`src/rtl/mux4_rr_arbiter.sv`:
```
// Four-way round-robin arbiter driving a shared 1-bit mux.
// Define ARB_TIMEOUT_EN to bound each ownership to HOLD_MAX cycles.
module mux4_rr_arbiter #(
    parameter int HOLD_MAX = 8
) (
    input  logic       clk,
    input  logic       rst,
    input  logic [3:0] req,
    input  logic [3:0] in,
    output logic [3:0] gnt,
    output logic [1:0] sel,
    output logic       busy,
    output logic       out
);

    localparam logic [0:0] IDLE  = 1'b0;
    localparam logic [0:0] OWNED = 1'b1;

    logic [0:0] r_state;
    logic [3:0] r_gnt;
    logic [1:0] r_sel;
    logic       r_busy;
    logic [1:0] r_ptr;

    logic       w_drop;
    logic       w_preempt;
    logic       w_handoff;
    logic [1:0] w_base;
    logic [7:0] w_dbl;
    logic [3:0] w_rot;
    logic [1:0] w_off;
    logic [1:0] w_win;
    logic       w_any;

    assign w_drop = r_busy && !req[r_sel];

`ifdef ARB_TIMEOUT_EN
    logic [7:0] r_hold;

    // Preempt only when someone else is waiting; otherwise keep the grant.
    assign w_preempt = r_busy && req[r_sel]
                    && (r_hold == 8'(HOLD_MAX))
                    && (|(req & ~r_gnt));
`else
    assign w_preempt = 1'b0;
`endif

    assign w_handoff = w_drop | w_preempt;

    // On handoff the releasing owner drops to lowest priority.
    assign w_base = w_handoff ? (r_sel + 2'd1) : r_ptr;
    assign w_dbl  = {req, req} >> w_base;
    assign w_rot  = w_dbl[3:0];
    assign w_any  = |req;

    always_comb begin
        w_off = 2'd3;
        if (w_rot[0])      w_off = 2'd0;
        else if (w_rot[1]) w_off = 2'd1;
        else if (w_rot[2]) w_off = 2'd2;
    end

    assign w_win = w_base + w_off;

    always_ff @(posedge clk) begin
        if (rst) begin
            r_state <= IDLE;
            r_gnt   <= 4'd0;
            r_sel   <= 2'd0;
            r_busy  <= 1'b0;
            r_ptr   <= 2'd0;
`ifdef ARB_TIMEOUT_EN
            r_hold  <= 8'd0;
`endif
        end else begin
            case (r_state)
                IDLE: begin
                    if (w_any) begin
                        r_state <= OWNED;
                        r_gnt   <= 4'd1 << w_win;
                        r_sel   <= w_win;
                        r_busy  <= 1'b1;
`ifdef ARB_TIMEOUT_EN
                        r_hold  <= 8'd1;
`endif
                    end
                end
                OWNED: begin
                    if (w_handoff) begin
                        r_ptr <= r_sel + 2'd1;
                        if (w_any) begin
                            r_gnt  <= 4'd1 << w_win;
                            r_sel  <= w_win;
`ifdef ARB_TIMEOUT_EN
                            r_hold <= 8'd1;
`endif
                        end else begin
                            r_state <= IDLE;
                            r_gnt   <= 4'd0;
                            r_sel   <= 2'd0;
                            r_busy  <= 1'b0;
`ifdef ARB_TIMEOUT_EN
                            r_hold  <= 8'd0;
`endif
                        end
                    end else begin
`ifdef ARB_TIMEOUT_EN
                        if (r_hold != 8'(HOLD_MAX))
                            r_hold <= r_hold + 8'd1;
`endif
                    end
                end
                default: begin
                    r_state <= IDLE;
                    r_gnt   <= 4'd0;
                    r_sel   <= 2'd0;
                    r_busy  <= 1'b0;
                end
            endcase
        end
    end

    assign gnt  = r_gnt;
    assign sel  = r_sel;
    assign busy = r_busy;
    assign out  = r_busy ? in[r_sel] : 1'b0;

endmodule

```
`config.mk`:
```
export PLATFORM = asap7
export DESIGN_NAME = mux4_rr_arbiter
export DESIGN_NICKNAME = d
export VERILOG_FILES = /design/src/rtl/mux4_rr_arbiter.sv
export SDC_FILE = /design/constraint.sdc
export NUM_CORES = 1
export LEC_CHECK = 0
export ABC_AREA = 1
export BUFFER_PORTS_ARGS = -buffer_cell BUFx4_ASAP7_75t_R
export CAP_MARGIN = 25
export CORE_ASPECT_RATIO = 0.75
export CORE_MARGIN = 1
export CORE_UTILIZATION = 60
export CORNER = WC
export DETAILED_ROUTE_END_ITERATION = 12
export PLACE_DENSITY = 0.84
export SLEW_MARGIN = 10
export SYNTH_ARGS = -nofsm -noshare
export SYNTH_HDL_FRONTEND = slang
export SYNTH_SLANG_ARGS = --single-unit
```
`constraint.sdc`:
```
# times in ps, capacitances in fF
create_clock -name clk -period 773 [get_ports clk]
set_input_delay 77.3 -clock clk [delete_from_list [all_inputs] [get_ports clk]]
set_output_delay 77.3 -clock clk [all_outputs]
set_load 2 [all_outputs]
```
## Yosys cells after proc, flatten, opt, wreduce, memory -nomap -nowiden

Index checks and enable logic that the tools add are counted.

| cells by class | value |
|---|---|
| reduce and logical (&&, ||, !) cells | 5 |
| equality and inequality tests | 3 |
| shift operators | 2 |
| mux-type cells | 24 |
| bitwise logic cells | 1 |
| add/sub/neg operators | 2 |
| magnitude comparators | 1 |

Operator list:

| cell | count |
|---|---|
| two-way mux 2 bit | 6 |
| two-way mux 4 bit | 3 |
| two-way mux 1 bit | 9 |
| one-hot mux 4 bit (2 select lines) | 1 |
| right shift 8 x 2 -> 3 bit | 1 |
| binary-select mux 1 bit (select 2 bit) | 2 |
| inequality test 2 bit, second input constant | 2 |
| one-hot mux 1 bit (2 select lines) | 2 |
| one-hot mux 2 bit (2 select lines) | 1 |
| OR reduction 4 bit | 1 |
| << shifter 1 x 2 -> 4 bit, first input constant | 1 |
| < comparator 2 x 3 -> 1 bit, second input constant | 1 |
| AND reduction 3 bit | 1 |
| adder 2 x 1 -> 2 bit, second input constant | 1 |
| adder 2 bit | 1 |
| inequality test 2 x 1 -> 1 bit, second input constant | 1 |
| AND reduction 2 bit | 1 |
| logical AND 1 bit | 1 |
| logical NOT 1 bit | 1 |
| NOT 1 bit | 1 |

| word-level totals | value |
|---|---|
| register bits | 10 |
| word-level logic and storage cells | 43 |
| output and inout bits | 8 |
| input port bits | 10 |

## Depth between registers and ports, before layout

Gate-level depths: netlist of run 1.

| logic depth | value |
|---|---|
| word-level depth | 14 |
| depth in mapped cells | 15 |
| mapped depth without buffers | 14 |

## Worst setup path before layout of run 1

OpenSTA, ideal clock, no wires.

| path | value |
|---|---|
| path type | register -> register |
| start point | register r_sel[1] (netlist: sel[1]) |
| end point | register r_sel[0] (netlist: sel[0]) |
| buffers on the path | 2 |
| setup time | 28.4 ps |
| arrival | 508.1 ps |
| stages on the path, launching flop included | 15 |
| data required time | 744.6 ps |
| slack | 236.6 ps |
| period minus slack after synthesis | 536.4 ps |
| cell sequence | DFFHQNx1 > BUFx12f > INVx8 > NOR2x2 > OAI21x1 > OAI21x1 > BUFx6f > NAND2x2 > NOR2x2 > OAI21x1 > NAND2x1 > AOI21x1 > NAND2x1 > AOI21x1 > OA21x2 |

| between the ends | value |
|---|---|
| longest elaborated chain between the ends | 13 |
| elaborated cells between the ends (all ways) | 17 |
| classes of those cells | add/sub: 2; eq/ne: 1; shift: 1; mux: 10; reduce/logical: 3 |

RTL lines:

| item | line | source |
|---|---|---|
| from (decl) | 21 | `logic [1:0] r_sel;` |
| from (signal assigned) | 81 | `r_sel <= w_win;` |
| from (signal assigned) | 93 | `r_sel <= w_win;` |
| binary-select mux 1 bit (select 2 bit) | 35 | `assign w_drop = r_busy && !req[r_sel];` |
| two-way mux 1 bit (not written as such) | 35 |  |
| logical NOT 1 bit | 35 |  |
| logical AND 1 bit | 35 |  |
| two-way mux 2 bit | n/a |  |
| right shift 8 x 2 -> 3 bit | 52 | `assign w_dbl = {req, req} >> w_base;` |
| two-way mux 1 bit | 60 | `else if (w_rot[2]) w_off = 2'd2;` |
| two-way mux 2 bit | 59 | `else if (w_rot[1]) w_off = 2'd1;` |
| two-way mux 2 bit | 58 | `if (w_rot[0]) w_off = 2'd0;` |
| adder 2 bit | 63 | `assign w_win = w_base + w_off;` |
| two-way mux 2 bit | 91 | `if (w_any) begin` |
| two-way mux 2 bit | 89 | `if (w_handoff) begin` |
| one-hot mux 2 bit (2 select lines) | 76 | `case (r_state)` |

Several ways; a longest one is shown, not always the timed one. The select of a mux whose other input is x is not followed.
A chain may end at the register's enable or synchronous reset.

## Final worst setup path of run 1

| path | value |
|---|---|
| start point | register r_sel[1] (netlist: sel[1]) |
| end point | register r_gnt[3] (netlist: gnt[3]) |

| between the ends | value |
|---|---|
| longest elaborated chain between the ends | 14 |
| elaborated cells between the ends (all ways) | 18 |
| classes of those cells | add/sub: 2; eq/ne: 1; shift: 2; mux: 10; reduce/logical: 3 |

RTL lines:

| item | line | source |
|---|---|---|
| binary-select mux 1 bit (select 2 bit) | 35 |  |
| two-way mux 1 bit (not written as such) | 35 |  |
| logical NOT 1 bit | 35 |  |
| logical AND 1 bit | 35 |  |
| two-way mux 2 bit | n/a |  |
| right shift 8 x 2 -> 3 bit | 52 |  |
| two-way mux 1 bit | 60 |  |
| two-way mux 2 bit | 59 |  |
| two-way mux 2 bit | 58 |  |
| adder 2 bit | 63 |  |
| << shifter 1 x 2 -> 4 bit | 80, 92 |  |
| two-way mux 4 bit | 91 |  |
| two-way mux 4 bit | 89 |  |
| one-hot mux 4 bit (2 select lines) | 76 |  |
| to (signal assigned) | 80 | `r_gnt <= 4'd1 << w_win;` |
| to (signal assigned) | 92 | `r_gnt <= 4'd1 << w_win;` |
| to (decl) | 20 | `logic [3:0] r_gnt;` |

Several ways; a longest one is shown, not always the timed one. The select of a mux whose other input is x is not followed.

==> results.json, run 1 <==
{
  "status": "completed",
  "rsz0062_at_grt": "false",
  "cts_buffer_depth": 2,
  "maxSlewHeadroom_pct": 42.7,
  "synth_compound_area_share_pct": 33.9,
  "vias": 1170,
  "wl_per_cell_um": 1.43,
  "ir_drop_uv": 780,
  "hold_start": "rst",
  "synth_top_cell_by_area": "DFFHQNx1",
  "ctsRootBufferMaster": "BUFx2",
  "first_pass_iters": 2,
  "core_area_um2": 25.9,
  "ys.flop_type": "DFFHQNx1",
  "wirelength_um": 277,
  "hold_viol": 0,
  "synth_xor_area_share_pct": 0.979,
  "dieHeight_um": 6.53,
  "place_area_um2": 18.4,
  "min_path_type": "input port to flip-flop",
  "synth.most_common_cell": "INVx1",
  "cp-end-kind": "flip-flop",
  "die_width_um": 8.03,
  "antenna_left": 0,
  "drv_slew": 0,
  "startpoint_type": "flip-flop",
  "io_pins": 18,
  "critPathKind": "flip-flop to flip-flop",
  "cp.arrival_ps": 685,
  "crit_fanout": 9,
  "synthAdderAreaFrac_pct": 0,
  "rows": 16,
  "antenna_cells": 0,
  "cts_tree": "built",
  "synth_common_cells": "INVx1 (26), NAND2x1 (21), AOI21x1 (19)",
  "setup_viol": 0,
  "required_ps": 811,
  "fp.dieArea_um2": 52.4,
  "drive_gt1_share_pct": 28.4,
  "netlist_area_um2": 16.4,
  "synth_seq_cells": 10,
  "htree_num_levels": 1,
  "clock_latency_ps": 59,
  "min_period_ps": 647,
  "post-route-util_pct": 72.2,
  "ctsHoldBuffers": 0,
  "synthCells": 146,
  "synth_top_area_share_pct": 17.8,
  "yosys-top-cells-area": "DFFHQNx1 (18%), AOI21x1 (14%), NAND2x1 (11%)",
  "synth_cell_type_count": 23,
  "worstPathCellList": "INVx8 > NOR2x2 > OAI21x1 > OAI21x1 > NAND2x2 > NOR2x2 > OAI21x1 > NAND2x1 > AOI21x1 > NAND2x1 > AOI21x1 > NAND2x1 > AOI21x1",
  "hold_end": "sel[1]",
  "postCtsResizedCells": 0,
  "setup_ws_ps": 126,
  "critical-path-max-stage-delay_ps": 139,
  "cts_sinks": 10,
  "timing.rr.end": "gnt[3]",
  "port_buffers": 17,
  "fill_cells": 144,
  "maxCapViolCount": 0,
  "async_flop_share_pct": 0,
  "tightest_slew_ps": 183,
  "reg2regPathDepth": 13,
  "reg2reg_from": "sel[1]",
  "finalCritPeriodShare_pct": 83.7,
  "hpwlAfterDp_um": 242,
  "place_congestion": 0.508,
  "avgSynthCellArea_um2": 0.112,
  "crit_path_top_delay_cell": "DFFHQNx1",
  "clk_pin_slew_ps": 31,
  "leakage_nw": 210,
  "critPathTopFamily": "compound AO/OA/AOI/OAI gates",
  "grt_pass1_wl_um": 491,
  "cts_setup_buffers": 0,
  "final_design_area_no_fill_um2": 18.7,
  "remaining_drc_errors": 0,
  "ff2ff_setup_slack_ps": 126,
  "initial_core_util_pct": 63.3,
  "yosysSeqAreaShare_pct": 17.8,
  "ys_warn_count": 1,
  "finalClockSkew_ps": 3.83,
  "area_growth_pct": 14.1,
  "power_mw": 0.0613,
  "p_per_area_nw_per_um2": 3280,
  "grt_pass1_vias": 1155,
  "grt-ovfl-total": 0,
  "finalSetupTns_ps": 0,
  "fin_nets": 173,
  "synth_comb_area_leader": "simple AND/OR/NAND/NOR gates",
  "grt_max_degree": 11,
  "hold_path_depth": 2,
  "grt_usage_pct": 7.16,
  "synth-simple-area-share_pct": 34.0,
  "drtIter0Drc": 28,
  "numCtsBuffers": 3,
  "pre_cts_ws_ps": 131,
  "avgViaCountPerCell": 6.03,
  "cp_num_buf_inv": 1,
  "fmax_mhz": 1550,
  "synth_nets": 156
}
## area by class of cell
cell class                      count  area (um^2)  share of cell area [%]
Sequential cell                    10         2.92                    15.6
Clock buffer                        4        0.335                    1.79
Multi-Input combinational cell    101         11.3                    60.4
Tap cell                           32        0.933                    4.99
Inverter                           30         1.49                    7.96
Timing Repair Buffer               17         1.74                    9.28
## logic make-up (layout without fill, tap and decap cells)
kind of cell	Yosys count	after routing
and+or+nand+nor	51	51
AOI/OAI and AO/OA	49	49
buffers and inverters	35	51
DFF	10	10
xor gates and xnor gates	1	1
## sequential cells by signal (all words and copies together) (netlist names)
register and cells:
gnt 4, r_ptr 2, sel 2, busy 1
r_state 1
## worst max-delay path by stage
stage / startpoint / end / slack [ps] / depth (start not counted)
after floorplan: sel[1] / sel[0] / 237 / 14
after global placement: sel[1] / gnt[3] / 146 / 13
after detailed placement: sel[1] / gnt[3] / 131 / 13
after CTS: sel[1] / gnt[3] / 129 / 13
after global routing: sel[1] / gnt[3] / 103 / 13
final: sel[1] / gnt[3] / 126 / 13
## report_power, final
group          internal (mW)  total [mW]  switching (mW)  leakage [nW]
Sequential            0.0144      0.0165         0.00209          27.9
Combinational         0.0140      0.0357          0.0215           177
Clock                0.00492     0.00912         0.00420          4.71
Total                 0.0333      0.0613          0.0278           210
## metrics by stage
stage / hold WS, ps / std cells
after floorplan: 89.0 / 146
after global placement: 93.0 / 190
after detailed placement: 94.0 / 190
after CTS: 46.2 / 194
after global routing: 45.7 / 194
final: 46.0 / 194
## layer usage
| layer | vias up | routed length (um) | share of wire, % | global-route usage, % |
|---|---|---|---|---|
| M1 | 496 | - | - | - |
| M4 | 9 | 25 | 9.0 | 3.03 |
| M5 | 0 | 6 | 2.2 | 0.856 |
| M6 | 0 | 0 | 0 | 0 |
| M3 | 48 | 132 | 48 | 15.0 |
| M7 | - | 0 | 0 | 0 |
| M2 | 617 | 113 | 41 | 15.7 |
## placed cells by master, fill, tap and decap left out
cell      instances
DFFHQNx1         10
XNOR2x2           1
BUFx2             3
NAND2x2           1
OA21x2           11
NOR2x2            3
OAI21x1          15
INVx2             2
BUFx4            17
NAND2x1          21
BUFx4f            1
INVx8             1
AND4x1            1
INVx4             1
AOI21x1          19
NAND3x1           8
NOR3x1            1
AND2x2            4
NAND3x2           1
NOR2x1           11
AO21x1            3
AOI221x1          1
INVx1            26
No activity file was read; power rests on OpenSTA's default activity.
==> run 2: changes to the inputs <==
CORE_UTILIZATION = 52   (was 60)
PLACE_DENSITY = 0.78   (was 0.84)
clock period = 560 ps   (was 773 ps; I/O delays follow)
==> results.json, run 2 (same netlist as run 1, synthesis figures left out) <==
{
  "maxSlewHeadroom_pct": 71.2,
  "p_seq_share_pct": 24.3,
  "startpoint_type": "flip-flop",
  "power_mw": 0.0888,
  "htree_num_levels": 1,
  "rows": 17,
  "fin_hold_ws_ps": 27.6,
  "fmax_mhz": 1830,
  "tightest_slew_ps": 92.2,
  "switching_share_pct": 44.7,
  "core_area_um2": 29.5,
  "finalCritPeriodShare_pct": 97.4,
  "status": "completed",
  "switching_power_mw": 0.0396,
  "clk_pin_slew_ps": 27,
  "drtIter0Drc": 13,
  "dieHeight_um": 6.86,
  "place_congestion": 0.509,
  "finalClockSkew_ps": 3.09,
  "min_path_type": "input port to flip-flop",
  "hpwlAfterDp_um": 258,
  "io_pins": 18,
  "intPower_mw": 0.0489,
  "avgViaCountPerCell": 5.98,
  "drive_gt1_share_pct": 38.4,
  "cts_buffer_depth": 2,
  "mostFrequentLayoutCell": "INVx1",
  "min_period_ps": 545,
  "fp.dieArea_um2": 58.2,
  "power_frac_clock_pct": 10.6,
  "vias": 1309,
  "antenna_cells": 0,
  "required_ps": 597,
  "critPathKind": "flip-flop to flip-flop",
  "rsz0062_at_grt": "true",
  "cts_sinks": 10,
  "crit_fanout": 5,
  "area_growth_pct": 26.3,
  "pre_cts_ws_ps": -6.26,
  "fill_cells": 164,
  "antenna_left": 0,
  "numCtsBuffers": 3,
  "mostFrequentLayoutCells": "INVx1 (25), NAND2x1 (21), AOI21x1 (19), BUFx2 (18), BUFx4 (17)",
  "remaining_drc_errors": 0,
  "grt_pass1_vias": 1267,
  "setup_viol": 0,
  "port_buffers": 17,
  "p_per_area_nw_per_um2": 4290,
  "fin_nets": 197,
  "wl_per_cell_um": 1.38,
  "grt_pass1_wl_um": 522,
  "hold_viol": 0,
  "maxCapViolCount": 0,
  "grt_usage_pct": 6.85,
  "cts_tree": "built",
  "leakage_nw": 249,
  "cp.arrival_ps": 582,
  "clock_latency_ps": 57,
  "first_pass_iters": 2,
  "drv_slew": 0,
  "grt-ovfl-total": 0,
  "wirelength_um": 302,
  "die_width_um": 8.48,
  "ctsRootBufferMaster": "BUFx2",
  "ir_drop_uv": 1040,
  "grt_max_degree": 8,
  "setup_ws_ps": 14.7,
  "p_comb_share_pct": 65.1,
  "initial_core_util_pct": 55.6,
  "cp-end-kind": "flip-flop",
  "largest_reg_flops": 4
}
-- run 2: power by group through the flow --
stage	registers, mW	clock network, mW	logic [mW]
after detailed placement	0.0222	0	0.0539
after global placement	0.0221	0	0.0533
after global routing	0.0217	0.0101	0.0606
after floorplan	0.0216	0	0.0448
final	0.0215	0.00944	0.0578
after CTS	0.0216	0.00954	0.0551
-- run 2: per-layer routing --
layer | vias up | routed length, um | part of all wire (%) | track usage, %
M6 | 0 | 0 | 0 | 0
M2 | 707 | 123 | 41 | 16.2
M7 | - | 0 | 0 | 0
M4 | 8 | 27 | 8.9 | 3.23
M5 | 0 | 5 | 1.7 | 1.02
M3 | 51 | 145 | 48 | 13.0
M1 | 543 | - | - | -
-- run 2: critical path, cell delays in order, from the launching register on --
cell	delay, ps
DFFHQNx1	87
BUFx6f	42
INVx8	14
NOR2x2	13
OAI21x1	25
BUFx3	41
INVx1	17
AOI21x1	27
OAI21x1	28
NAND2x1	37
AND2x2	40
INVx1	17
OAI21x1	26
NAND2x1	26
AOI21x1	36
NAND2x1	23
AOI21x1	20
-- run 2: worst paths after layout --
path	to	cells past startpoint	slack [ps]	from
setup / recovery	gnt[3]	16	15	sel[1]
hold / removal	sel[1]	2	28	rst
setup reg to reg	gnt[3]	16	15	sel[1]
hold reg to reg	busy	1	92	busy
-- run 2: area by class of cell --
| cell class | count | area, um^2 | share of cell area, % |
|---|---|---|---|
| Multi-Input combinational cell | 101 | 11.3 | 54.8 |
| Timing Repair Buffer | 41 | 3.73 | 18.0 |
| Sequential cell | 10 | 2.92 | 14.1 |
| Inverter | 30 | 1.50 | 7.25 |
| Tap cell | 34 | 0.991 | 4.79 |
| Clock buffer | 3 | 0.219 | 1.06 |
-- run 2: timing repair --
item,4_1_cts,5_1_grt
setup buffers,2,8
pin swaps,3,11
hold buffers,0,0
resized for setup,2,3
endpoints found under the setup margin,3,6
-- run 2: per-stage QoR --
step	TNS [ps]	utilization, %	std cells	cell area, um^2
6_report	0	70.2	219	20.7
5_1_grt	-19.5	70.2	219	20.7
4_1_cts	0	67.9	211	20.0
3_5_place_dp	-14.0	66.2	206	19.5
3_3_place_gp	0	66.2	206	19.5
2_1_floorplan	0	-	146	16.4
==> run 3: changes to the inputs <==
ABC_AREA = unset   (was 1)
CORE_UTILIZATION = 50   (was 52)
PLACE_DENSITY = 0.77   (was 0.78)
clock period = 490 ps   (was 560 ps; I/O delays follow)
==> results.json, run 3 <==
{
  "synth_nets": 121,
  "remaining_drc_errors": 0,
  "largest_reg_flops": 4,
  "vias": 1061,
  "power_mw": 0.0602,
  "grt-ovfl-total": 0,
  "synth_top_cell_by_area": "DFFHQNx1",
  "setup_viol": 0,
  "drtIter0Drc": 19,
  "dieHeight_um": 6.38,
  "netlist_area_um2": 12.8,
  "cts_buffer_depth": 2,
  "clk_pin_slew_ps": 27,
  "maxCapViolCount": 0,
  "die_width_um": 7.84,
  "maxSlewHeadroom_pct": 65.7,
  "yosysSeqAreaShare_pct": 22.8,
  "placedCellCount": 153,
  "avgViaCountPerCell": 6.76,
  "required_ps": 528,
  "drv_slew": 0,
  "grt_pass1_vias": 955,
  "initial_core_util_pct": 54.6,
  "drive_gt1_share_pct": 48.0,
  "place_area_um2": 14.8,
  "fin_nets": 139,
  "instances_no_fill": 157,
  "synthCells": 111,
  "rows": 15,
  "grt_max_degree": 10,
  "dr_wl_m3_um": 108,
  "wl_m2_um": 101,
  "synth_seq_cells": 10,
  "htree_num_levels": 1,
  "cp_num_buf_inv": 1,
  "finalClockSkew_ps": 3.18,
  "status": "completed",
  "ys.flop_type": "DFFHQNx1",
  "cp.arrival_ps": 519,
  "core_area_um2": 23.4,
  "antenna_cells": 0,
  "antenna_left": 0,
  "yosys-top-cells-area": "DFFHQNx1 (23%), OA211x2 (7.3%), OA21x2 (7.2%)",
  "avgSynthCellArea_um2": 0.115,
  "crit_path_top_delay_cell": "DFFHQNx1",
  "grt_pass1_wl_um": 410,
  "area_growth_pct": 18.6,
  "critPathKind": "flip-flop to flip-flop",
  "startpoint_type": "flip-flop",
  "hold_viol": 0,
  "synth_top_area_share_pct": 22.8,
  "port_buffers": 17,
  "leakage_nw": 188,
  "grt_usage_pct": 6.38,
  "synth_cell_type_count": 27,
  "min_path_type": "input port to flip-flop",
  "io_pins": 18,
  "cts_sinks": 10,
  "wirelength_um": 244,
  "cts_tree": "built",
  "cp-end-kind": "flip-flop",
  "ctsHoldBuffers": 0,
  "fp.dieArea_um2": 50.0,
  "min_period_ps": 481,
  "finalCritPeriodShare_pct": 98.2,
  "place_congestion": 0.489,
  "ys_warn_count": 1,
  "crit_fanout": 6,
  "tightest_slew_ps": 110,
  "p_per_area_nw_per_um2": 3980,
  "fmax_mhz": 2080,
  "critical-path-max-stage-delay_ps": 108,
  "mostFrequentLayoutCell": "BUFx4",
  "wl_per_cell_um": 1.55,
  "first_pass_iters": 2,
  "synth.most_common_cell": "INVx1",
  "final_design_area_no_fill_um2": 15.1,
  "wl_m4_um": 26,
  "rsz0062_at_grt": "true",
  "critPathTopFamily": "compound AO/OA/AOI/OAI gates",
  "mostFrequentLayoutCells": "BUFx4 (17), INVx1 (11), AND2x2 (10), DFFHQNx1 (10), OA21x2 (9)",
  "synth_common_cells": "INVx1 (11), AND2x2 (10), DFFHQNx1 (10)",
  "clock_latency_ps": 57,
  "ir_drop_uv": 1660,
  "finalSetupTns_ps": 0,
  "hpwlAfterDp_um": 197,
  "worstPathCellList": "BUFx3 > OA211x2 > AOI211x1 > AND3x1 > NOR2x1 > OA211x2 > NOR3x1 > AO32x1",
  "cpMostUsedCell": "OA211x2",
  "async_flop_share_pct": 0,
  "numCtsBuffers": 3,
  "ctsRootBufferMaster": "BUFx2"
}
run 3: cell count changes after synthesis, sizes merged, moves of 8 or more:
| cell | before | now |
|---|---|---|
| AOI21 | 19 | 1 |
| INV | 30 | 14 |
| NAND2 | 22 | 7 |
| OAI21 | 15 | 1 |
| NAND3 | 9 | 0 |
| OA211 | 0 | 8 |
run 3: cell type report:
cell class | instances | area, um^2
Fill cell | 143 | 8.25
Tap cell | 30 | 0.875
Inverter | 14 | 0.656
Sequential cell | 10 | 2.92
Multi-Input combinational cell | 78 | 8.37
Timing Repair Buffer | 22 | 2.11
Clock buffer | 3 | 0.219
run 3: final timing paths:
check          from      end  slack, ps  depth (start not counted)
max          sel[1]   gnt[0]          9                          8
min             rst  r_state         22                          2
max reg2reg  sel[1]   gnt[0]          9                          8
min reg2reg  gnt[0]   gnt[0]        101                          2
run 3: power breakdown:
group	internal (mW)	leakage (nW)	total, mW	switching, mW
registers	0.0213	27.4	0.0232	0.00180
logic	0.0137	158	0.0262	0.0124
clock network	0.00489	2.83	0.0108	0.00595
total	0.0399	188	0.0602	0.0201
run 3: worst register-to-register path, delay by kind of cell, from the launching register on:
kind	cells	stage delay, ps
AOI/OAI and AO/OA	4	210
buffers and inverters	1	50
and+or+nand+nor	3	94
DFF	1	108
run 3: what timing repair did:
item | 4_1_cts | 5_1_grt
resized for setup | 0 | 1
endpoints found under the setup margin | 0 | 6
setup buffers | 0 | 1
run 3: routing by layer:
metal	global-route usage, %	vias to the layer above	part of all wire (%)
M7	0	-	0
M6	0	0	0
M5	1.72	0	2.9
M4	3.42	9	11
M3	11.2	61	44
M2	15.2	568	41
M1	-	423	-
run 3: logic make-up (layout without fill, tap and decap cells):
logic type      after synthesis  after routing  share of synthesized area, %
flops                        10             10                          22.8
simple gates                 36             36                          25.8
buf+inv                      23             39                          11.6
compound gates               42             42                          39.7
run 3: stage by stage:
| step | setup WS, ps | hold WS [ps] | util (%) |
|---|---|---|---|
| after global routing | -3.97 | 19.4 | 64.7 |
| after CTS | 4.45 | 22.3 | 64.4 |
| after global placement | 12.0 | 87.5 | 63.4 |
| final | 8.78 | 22.4 | 64.7 |
| after floorplan | 8.99 | 83.3 | - |
| after detailed placement | 9.49 | 87.9 | 63.4 |
